## config.mk

```make
export PLATFORM = ihp-sg13g2
export DESIGN_NAME = apb_master_flat
export DESIGN_NICKNAME = d
export VERILOG_FILES = /design/src/rtl/apb_master_if.sv /design/src/rtl/apb_master.sv /design/src/flat_wrapper.sv
export SDC_FILE = /design/constraint.sdc
export NUM_CORES = 1
export LEC_CHECK = 0
export ABC_AREA = 1
export BUFFER_PORTS_ARGS = -buffer_cell sg13g2_buf_4
export CORE_MARGIN = 30
export CORE_UTILIZATION = 40
export DETAILED_ROUTE_END_ITERATION = 8
export PLACE_DENSITY = 0.69
export SLEW_MARGIN = 10
export SYNTH_ARGS = -nofsm -noshare
export SYNTH_HDL_FRONTEND = slang
export SYNTH_SLANG_ARGS = --single-unit
export TNS_END_PERCENT = 20
```

## constraint.sdc

```tcl
create_clock -name pclk -period 0.8 [get_ports pclk]
set_input_delay 0.08 -clock pclk [delete_from_list [all_inputs] [get_ports pclk]]
set_output_delay 0.08 -clock pclk [all_outputs]
set_load 0.005 [all_outputs]
```

## src/rtl/apb_master_if.sv

```systemverilog
// Command/response channel and APB bus bundle for the UART register APB initiator.
// The master modport is the initiator's view; the slave modport is the environment's view.
`timescale 1ns/1ps
interface apb_master_if #(
  parameter int DATA_W = 8,
  parameter int ADDR_W = 2
);
  logic              cmd_valid;
  logic              cmd_ready;
  logic              cmd_write;
  logic [ADDR_W-1:0] cmd_addr;
  logic [DATA_W-1:0] cmd_wdata;
  logic              rsp_valid;
  logic              rsp_ready;
  logic [DATA_W-1:0] rsp_rdata;
  logic              rsp_err;
  logic              psel;
  logic              penable;
  logic              pwrite;
  logic [ADDR_W-1:0] paddr;
  logic [DATA_W-1:0] pwdata;
  logic [DATA_W-1:0] prdata;
  logic              pready;
  logic              pslverr;

  modport master (
    input  cmd_valid, cmd_write, cmd_addr, cmd_wdata, rsp_ready, prdata, pready, pslverr,
    output cmd_ready, rsp_valid, rsp_rdata, rsp_err, psel, penable, pwrite, paddr, pwdata
  );

  modport slave (
    output cmd_valid, cmd_write, cmd_addr, cmd_wdata, rsp_ready, prdata, pready, pslverr,
    input  cmd_ready, rsp_valid, rsp_rdata, rsp_err, psel, penable, pwrite, paddr, pwdata
  );
endinterface

```

## src/rtl/apb_master.sv

```systemverilog
// APB initiator: one accepted command becomes one SETUP/ACCESS transfer, with a
// bounded ACCESS phase and a held response channel. All bus outputs are registered.
`timescale 1ns/1ps
module apb_master #(
  parameter int DATA_W  = 8,
  parameter int ADDR_W  = 2,
  parameter int TIMEOUT = 16
) (
  input  logic          pclk,
  input  logic          presetn,
  apb_master_if.master  bus
);

  localparam int              CNT_W    = (TIMEOUT > 0) ? $clog2(TIMEOUT + 1) : 1;
  localparam bit              TO_EN    = (TIMEOUT != 0);
  localparam logic [CNT_W-1:0] CNT_LAST = (TIMEOUT > 0) ? CNT_W'(TIMEOUT - 1) : '0;
  localparam logic [CNT_W-1:0] CNT_MAX  = '1;

  typedef enum logic [1:0] {IDLE, SETUP, ACCESS, RESP} state_e;

  state_e            state_q, state_d;
  logic              psel_q, psel_d;
  logic              penable_q, penable_d;
  logic              pwrite_q, pwrite_d;
  logic [ADDR_W-1:0] paddr_q, paddr_d;
  logic [DATA_W-1:0] pwdata_q, pwdata_d;
  logic              rsp_valid_q, rsp_valid_d;
  logic [DATA_W-1:0] rsp_rdata_q, rsp_rdata_d;
  logic              rsp_err_q, rsp_err_d;
  logic [CNT_W-1:0]  cnt_q, cnt_d;
  logic              timeout_hit;

  assign timeout_hit = TO_EN && (cnt_q == CNT_LAST);

  // NOTE: sequential state uses non-blocking assignments so every register
  // samples the pre-edge values of the others, independent of statement order.
  always_ff @(posedge pclk or negedge presetn) begin
    if (!presetn) begin
      state_q     <= IDLE;
      psel_q      <= 1'b0;
      penable_q   <= 1'b0;
      pwrite_q    <= 1'b0;
      paddr_q     <= '0;
      pwdata_q    <= '0;
      rsp_valid_q <= 1'b0;
      rsp_rdata_q <= '0;
      rsp_err_q   <= 1'b0;
      cnt_q       <= '0;
    end else begin
      state_q     <= state_d;
      psel_q      <= psel_d;
      penable_q   <= penable_d;
      pwrite_q    <= pwrite_d;
      paddr_q     <= paddr_d;
      pwdata_q    <= pwdata_d;
      rsp_valid_q <= rsp_valid_d;
      rsp_rdata_q <= rsp_rdata_d;
      rsp_err_q   <= rsp_err_d;
      cnt_q       <= cnt_d;
    end
  end

  // NOTE: every combinational output is given a default before the case so no
  // path leaves it unassigned, which would otherwise infer a latch.
  always_comb begin
    state_d = state_q;
    case (state_q)
      IDLE:    if (bus.cmd_valid) state_d = SETUP;
      SETUP:   state_d = ACCESS;
      ACCESS:  if (bus.pready || timeout_hit) state_d = RESP;
      RESP:    if (bus.rsp_ready) state_d = IDLE;
      default: state_d = IDLE;
    endcase
  end

  always_comb begin
    psel_d      = psel_q;
    penable_d   = penable_q;
    pwrite_d    = pwrite_q;
    paddr_d     = paddr_q;
    pwdata_d    = pwdata_q;
    rsp_valid_d = rsp_valid_q;
    rsp_rdata_d = rsp_rdata_q;
    rsp_err_d   = rsp_err_q;
    cnt_d       = cnt_q;
    case (state_q)
      IDLE: begin
        psel_d    = 1'b0;
        penable_d = 1'b0;
        if (bus.cmd_valid) begin
          psel_d   = 1'b1;
          pwrite_d = bus.cmd_write;
          paddr_d  = bus.cmd_addr;
          pwdata_d = bus.cmd_wdata;
        end
      end
      SETUP: begin
        penable_d = 1'b1;
        cnt_d     = '0;
      end
      ACCESS: begin
        // pready is checked first so a completing slave beats the timeout.
        if (bus.pready) begin
          psel_d      = 1'b0;
          penable_d   = 1'b0;
          rsp_rdata_d = (pwrite_q || bus.pslverr) ? '0 : bus.prdata;
          rsp_err_d   = bus.pslverr;
          rsp_valid_d = 1'b1;
        end else if (timeout_hit) begin
          psel_d      = 1'b0;
          penable_d   = 1'b0;
          rsp_rdata_d = '0;
          rsp_err_d   = 1'b1;
          rsp_valid_d = 1'b1;
        end else if (cnt_q != CNT_MAX) begin
          cnt_d = cnt_q + 1'b1;
        end
      end
      RESP: begin
        if (bus.rsp_ready) rsp_valid_d = 1'b0;
      end
      default: ;
    endcase
  end

  assign bus.cmd_ready = (state_q == IDLE);
  assign bus.psel      = psel_q;
  assign bus.penable   = penable_q;
  assign bus.pwrite    = pwrite_q;
  assign bus.paddr     = paddr_q;
  assign bus.pwdata    = pwdata_q;
  assign bus.rsp_valid = rsp_valid_q;
  assign bus.rsp_rdata = rsp_rdata_q;
  assign bus.rsp_err   = rsp_err_q;

endmodule

```

## src/flat_wrapper.sv

```systemverilog
// flat-port wrapper written by rule: the top's interface ports become plain ports
module apb_master_flat 
#(
  parameter int DATA_W  = 8,
  parameter int ADDR_W  = 2,
  parameter int TIMEOUT = 16
)
  (pclk, presetn, bus_cmd_valid, bus_cmd_write, bus_cmd_addr, bus_cmd_wdata, bus_rsp_ready, bus_prdata, bus_pready, bus_pslverr, bus_cmd_ready, bus_rsp_valid, bus_rsp_rdata, bus_rsp_err, bus_psel, bus_penable, bus_pwrite, bus_paddr, bus_pwdata);
  apb_master_if #(.DATA_W(DATA_W), .ADDR_W(ADDR_W)) bus_i ();
  input  logic pclk;
  input  logic presetn;
  input wire logic [$bits(bus_i.cmd_valid)-1:0] bus_cmd_valid;
  input wire logic [$bits(bus_i.cmd_write)-1:0] bus_cmd_write;
  input wire logic [$bits(bus_i.cmd_addr)-1:0] bus_cmd_addr;
  input wire logic [$bits(bus_i.cmd_wdata)-1:0] bus_cmd_wdata;
  input wire logic [$bits(bus_i.rsp_ready)-1:0] bus_rsp_ready;
  input wire logic [$bits(bus_i.prdata)-1:0] bus_prdata;
  input wire logic [$bits(bus_i.pready)-1:0] bus_pready;
  input wire logic [$bits(bus_i.pslverr)-1:0] bus_pslverr;
  output wire logic [$bits(bus_i.cmd_ready)-1:0] bus_cmd_ready;
  output wire logic [$bits(bus_i.rsp_valid)-1:0] bus_rsp_valid;
  output wire logic [$bits(bus_i.rsp_rdata)-1:0] bus_rsp_rdata;
  output wire logic [$bits(bus_i.rsp_err)-1:0] bus_rsp_err;
  output wire logic [$bits(bus_i.psel)-1:0] bus_psel;
  output wire logic [$bits(bus_i.penable)-1:0] bus_penable;
  output wire logic [$bits(bus_i.pwrite)-1:0] bus_pwrite;
  output wire logic [$bits(bus_i.paddr)-1:0] bus_paddr;
  output wire logic [$bits(bus_i.pwdata)-1:0] bus_pwdata;
  assign bus_i.cmd_valid = bus_cmd_valid;
  assign bus_i.cmd_write = bus_cmd_write;
  assign bus_i.cmd_addr = bus_cmd_addr;
  assign bus_i.cmd_wdata = bus_cmd_wdata;
  assign bus_i.rsp_ready = bus_rsp_ready;
  assign bus_i.prdata = bus_prdata;
  assign bus_i.pready = bus_pready;
  assign bus_i.pslverr = bus_pslverr;
  assign bus_cmd_ready = bus_i.cmd_ready;
  assign bus_rsp_valid = bus_i.rsp_valid;
  assign bus_rsp_rdata = bus_i.rsp_rdata;
  assign bus_rsp_err = bus_i.rsp_err;
  assign bus_psel = bus_i.psel;
  assign bus_penable = bus_i.penable;
  assign bus_pwrite = bus_i.pwrite;
  assign bus_paddr = bus_i.paddr;
  assign bus_pwdata = bus_i.pwdata;
  apb_master #(.DATA_W(DATA_W), .ADDR_W(ADDR_W), .TIMEOUT(TIMEOUT)) u_core (.pclk(pclk), .presetn(presetn), .bus(bus_i));
endmodule
```

# [Yosys cells after proc, flatten, opt, wreduce, memory -nomap -nowiden]
# Cells that the tools add are included.
[op_classes] add_sub_neg=1 eq_ne=12 muxes=21 reduce_logical=15
[op_table] cell="two-way mux 8 bit" n=3
[op_table] cell="two-way mux 5 bit" n=3
[op_table] cell="case mux 5 bit (2 select lines)" n=1
[op_table] cell="!= test 2 bit (second input constant)" n=4
[op_table] cell="case mux 2 bit (4 select lines)" n=1
[op_table] cell="AND reduction 2 bit" n=4
[op_table] cell="nonzero test 2 bit" n=4
[op_table] cell="two-way mux 1 bit" n=7
[op_table] cell="two-way mux 2 bit" n=3
[op_table] cell="AND reduction 3 bit" n=2
[op_table] cell="adder 5 x 1 -> 5 bit (second input constant)" n=1
[op_table] cell="== test 5 x 4 -> 1 bit (second input constant)" n=1
[op_table] cell="!= test 5 bit (second input constant)" n=1
[op_table] cell="== test 2 bit (second input constant)" n=2
[op_table] cell="!= test 2 x 1 -> 1 bit (second input constant)" n=2
[op_table] cell="case mux 1 bit (2 select lines)" n=2
[op_table] cell="AND reduction 4 bit" n=1
[op_table] cell="!= test 3 x 2 -> 1 bit (second input constant)" n=1
[op_table] cell="case mux 1 bit (3 select lines)" n=1
[op_table] cell="nonzero test 3 bit" n=1
[op_table] cell="== test 2 x 1 -> 1 bit (second input constant)" n=1
[op_table] cell="zero test 2 bit" n=1
[op_table] cell="logical OR 1 bit" n=2
[word_totals] regBits=30 input_bits=25 out_inout_bits=24

# [Depth between registers and ports, before layout]
[depth] word_depth=5 mapped_depth=8 depth_no_buf=7

# [Worst setup path before layout]
# No wires, ideal clock.
[synth_timing] path_type="reg-to-reg" from="register u_core.cnt_q[0]" to="register u_core.rsp_rdata_q[0], in the netlist u_core.bus.rsp_rdata[0]" setup_ns=0.128 arrival_ns=0.652 t_required_ns=0.672 slack_ns=0.020 stages_incl_launch_ff=8 n_path_buf=1 synth_period_minus_slack_ns=0.780 cell_sequence="dfrbpq_1 -> nand2_2 -> nor2_2 -> nand2_2 -> nand2_2 -> nand2b_2 -> buf_4 -> o21ai_1"
[synth_via] elab_chain_cells=3
[synth_rtl] element="start: declaration" line="apb_master.sv:30" source="logic [CNT_W-1:0] cnt_q, cnt_d;"
[synth_rtl] element="start signal: assignment" line="apb_master.sv:59" source="cnt_q <= cnt_d;"
[synth_rtl] element="== test 5 x 4 -> 1 bit" line="apb_master.sv:33" source="assign timeout_hit = TO_EN && (cnt_q == CNT_LAST);"
[synth_rtl] element="nonzero test 2 bit (no source line)"
[synth_rtl] element="AND reduction 2 bit (no source line)"
[synth_rtl] element="end signal: assignment" line="apb_master.sv:57" source="rsp_rdata_q <= rsp_rdata_d;"
[synth_rtl] element="end: declaration" line="apb_master.sv:28" source="logic [DATA_W-1:0] rsp_rdata_q, rsp_rdata_d;"
# No other way between the ends.
# A chain may end at the register's enable or synchronous reset.

# [Worst setup path in the final report]
[layout_timing] from="register u_core.cnt_q[2]" to="register u_core.rsp_rdata_q[2], in the netlist u_core.bus.rsp_rdata[2]"
# Same word-level chain as after synthesis.

==> run metrics <==
final-report hold violation count=0; Reg2Reg Setup Slack=-30 ps; WHS=34.00 ps; Crit path max-delay family=simple AND/OR/NAND/NOR gates; Reg-to-Reg End=u_core.bus.rsp_rdata[2]; Crit path depth=7; Hold Crit Class=in -> reg; first-iteration detailed-routing DRC count=30; syn avg cell area=19.35 µm²; Synth area leader=dfrbpq_1; endpoint of the worst hold path=u_core.bus.rsp_rdata[4]; insertion delay to the later sink of the worst-skew pair=220 ps; hold path start=bus_prdata[4]; Design Area, Final=3409 µm²; Final Skew=2.579 ps; post-synth top area share=0.6226; Worst-path clk slew=40 ps; Remaining DRCs=0; die area=18,720 µm²; Synthesis Warnings=1; setup ws final=-31.35 ps; Initial Util=0.4091; Core Region=5770 µm²; Slew headroom=0.8954; gp weighted congestion=0.5539; hpwl dp=4377 µm; Clock Tree Buf Depth=2; share of cells above drive strength 1=0.4069; Buf/Inv on CP=1; worst hold stages=3; n_diodes=0; crit path DAT=920 ps; crit path max fanout=8; Tmin final=831.3 ps; H-tree levels=3; post-synth net total=147; startpoint type of the worst setup path=register; unrepaired setup endpoints after global routing=yes; largest net degree at the start of global routing=9; WL/cell=25.53 µm; R2R depth=7; CP dominant cell by count=nand2_2; GRT Total Usage=0.04114; TritonCTS clock tree=built; Leakage=174.0 nW; Synth Instances=122; register bit total from synthesis=30; critical path class=reg -> reg; Synth Flop Type=dfrbpq_1; clock root cell=buf_4; Die Height=136.8 µm; grt ovf=0; CTS Buf Count=9; Port-buffer cells=48; Area growth, synth to finish=44.43%; # IOs=49; Post-DP Area=3202 µm²; Tcrit/Tclk final=1.039; ANT nets after route=0; maxcap violations=0; mapped cell area=2361 µm²; clock sinks=30; first-pass GRT wire length=8164 µm; failing checks=setup timing; drt via density=5.211; worst slew pin tran=262.2 ps; routed vias=1,063; register area share after synthesis=0.6226; Max rail drop VDD=21,850 µV; status=finished, violations left; number of different library cells in the post-synthesis netlist=16; most common cell in the netlist=dfrbpq_1; Crit path required time=890 ps; max-fanout violation count=0; vias in the first global route=1,180; NumNets Final=229; reg-to-reg critical path startpoint=u_core.cnt_q[2]; Setup crit end kind=register; final-report max-slew violation count=0; Rows=20; initial antenna violation count=0; n_taps=0; final wirelength=5209 µm; DR pass1 iterations=4; top post-synthesis cells by area=dfrbpq_1 (62%), mux2_1 (8.5%), nand2_1 (8.3%); power per cell area=1642 nW/µm²; final setup violation count=11; Slowest cell on crit path=dfrbpq_2; Synth top cells by count=dfrbpq_1 (30), nand2_1 (27), o21ai_1 (14); fmax=1203 MHz; worst path cell trace=nand2_2 -> nor2_2 -> nand2_2 -> nand2_2 -> nand2b_2 -> buf_8 -> o21ai_1; Die W=136.8 µm; slowest stage delay, CP=190 ps; Place WS=-41.37 ps
## worst max path at each step
stage	startpoint	endpoint	slack, ps
2_1_floorplan	u_core.cnt_q[0]	u_core.bus.rsp_rdata[0]	20
3_3_place_gp	u_core.cnt_q[0]	u_core.cnt_q[3]	-2
3_5_place_dp	u_core.cnt_q[0]	u_core.bus.rsp_rdata[2]	-40
4_1_cts	u_core.cnt_q[1]	u_core.cnt_q[3]	-40
5_1_grt	u_core.cnt_q[2]	u_core.bus.rsp_rdata[1]	-110
6_report	u_core.cnt_q[2]	u_core.bus.rsp_rdata[2]	-30
## per-stage QoR
step	power [mW]	TNS, ps	util	std cells
2_1_floorplan	3.780	0	-	122
3_3_place_gp	4.779	-2.908	0.5550	190
3_5_place_dp	4.829	-295.3	0.5550	190
4_1_cts	5.664	-222.5	0.5887	204
5_1_grt	5.897	-1401	0.5909	204
6_report	5.598	-217.4	0.5909	204
## state kept, by name, indices dropped and copies added, names as in the netlist
signal and count:
u_core.bus.paddr 2, u_core.bus.penable 1, u_core.bus.psel 1, u_core.bus.pwdata 8
u_core.bus.pwrite 1, u_core.bus.rsp_err 1, u_core.bus.rsp_rdata 8, u_core.bus.rsp_valid 1
u_core.cnt_q 5, u_core.state_q 2
## repair_timing
item,4_1_cts,5_1_grt
pin swaps,8,7
setup endpoints to repair,20,22
resized for setup,10,4
hold buffers,0,0
setup buffers,3,1
## worst reg2reg max path: stages, from the launching register on
cell and delay, ps:
dfrbpq_2 190, nand2_2 60, nor2_2 70, nand2_2 60, nand2_2 40, nand2b_2 90
buf_8 110, o21ai_1 80
## cell families (layout without fill, tap and decap cells)
kind of cell    Yosys count  in the layout  synth area share
compound gates           15             15           0.05765
buf+inv                  11             93           0.03689
simple gates             55             55            0.1983
mux                      11             11           0.08455
flops                    30             30            0.6226
## cell usage in the layout, fill, tap and decap left out, drive strengths merged
master	netlist	final
nand3	1	1
nor3	4	4
inv	8	10
nor2	12	12
nand2b	1	1
nand3b	1	1
buf	3	83
o21ai	14	14
mux2	11	11
nand2	35	35
nand4	1	1
a21oi	1	1
dfrbpq	30	30
## power by group
group	switching (mW)	internal, mW
registers	0.246	2.89
logic	0.660	1.04
clock network	0.343	0.417
## cell type report
class,count,area (µm²)
Clock buffer,9,130.6
Clock inverter,2,10.89
Fill cell,306,2361
Inverter,8,45.36
Multi-Input combinational cell,81,814.7
Sequential cell,30,1479
Timing Repair Buffer,74,929.0
## metal layers
metal	track usage	wire length (µm)	up-vias
Metal1	-	-	586
Metal3	0.06814	2450	14
Metal5	0	0	-
Metal2	0.09993	2721	463
Metal4	0	36	0
(Power assumes the default switching activity.)
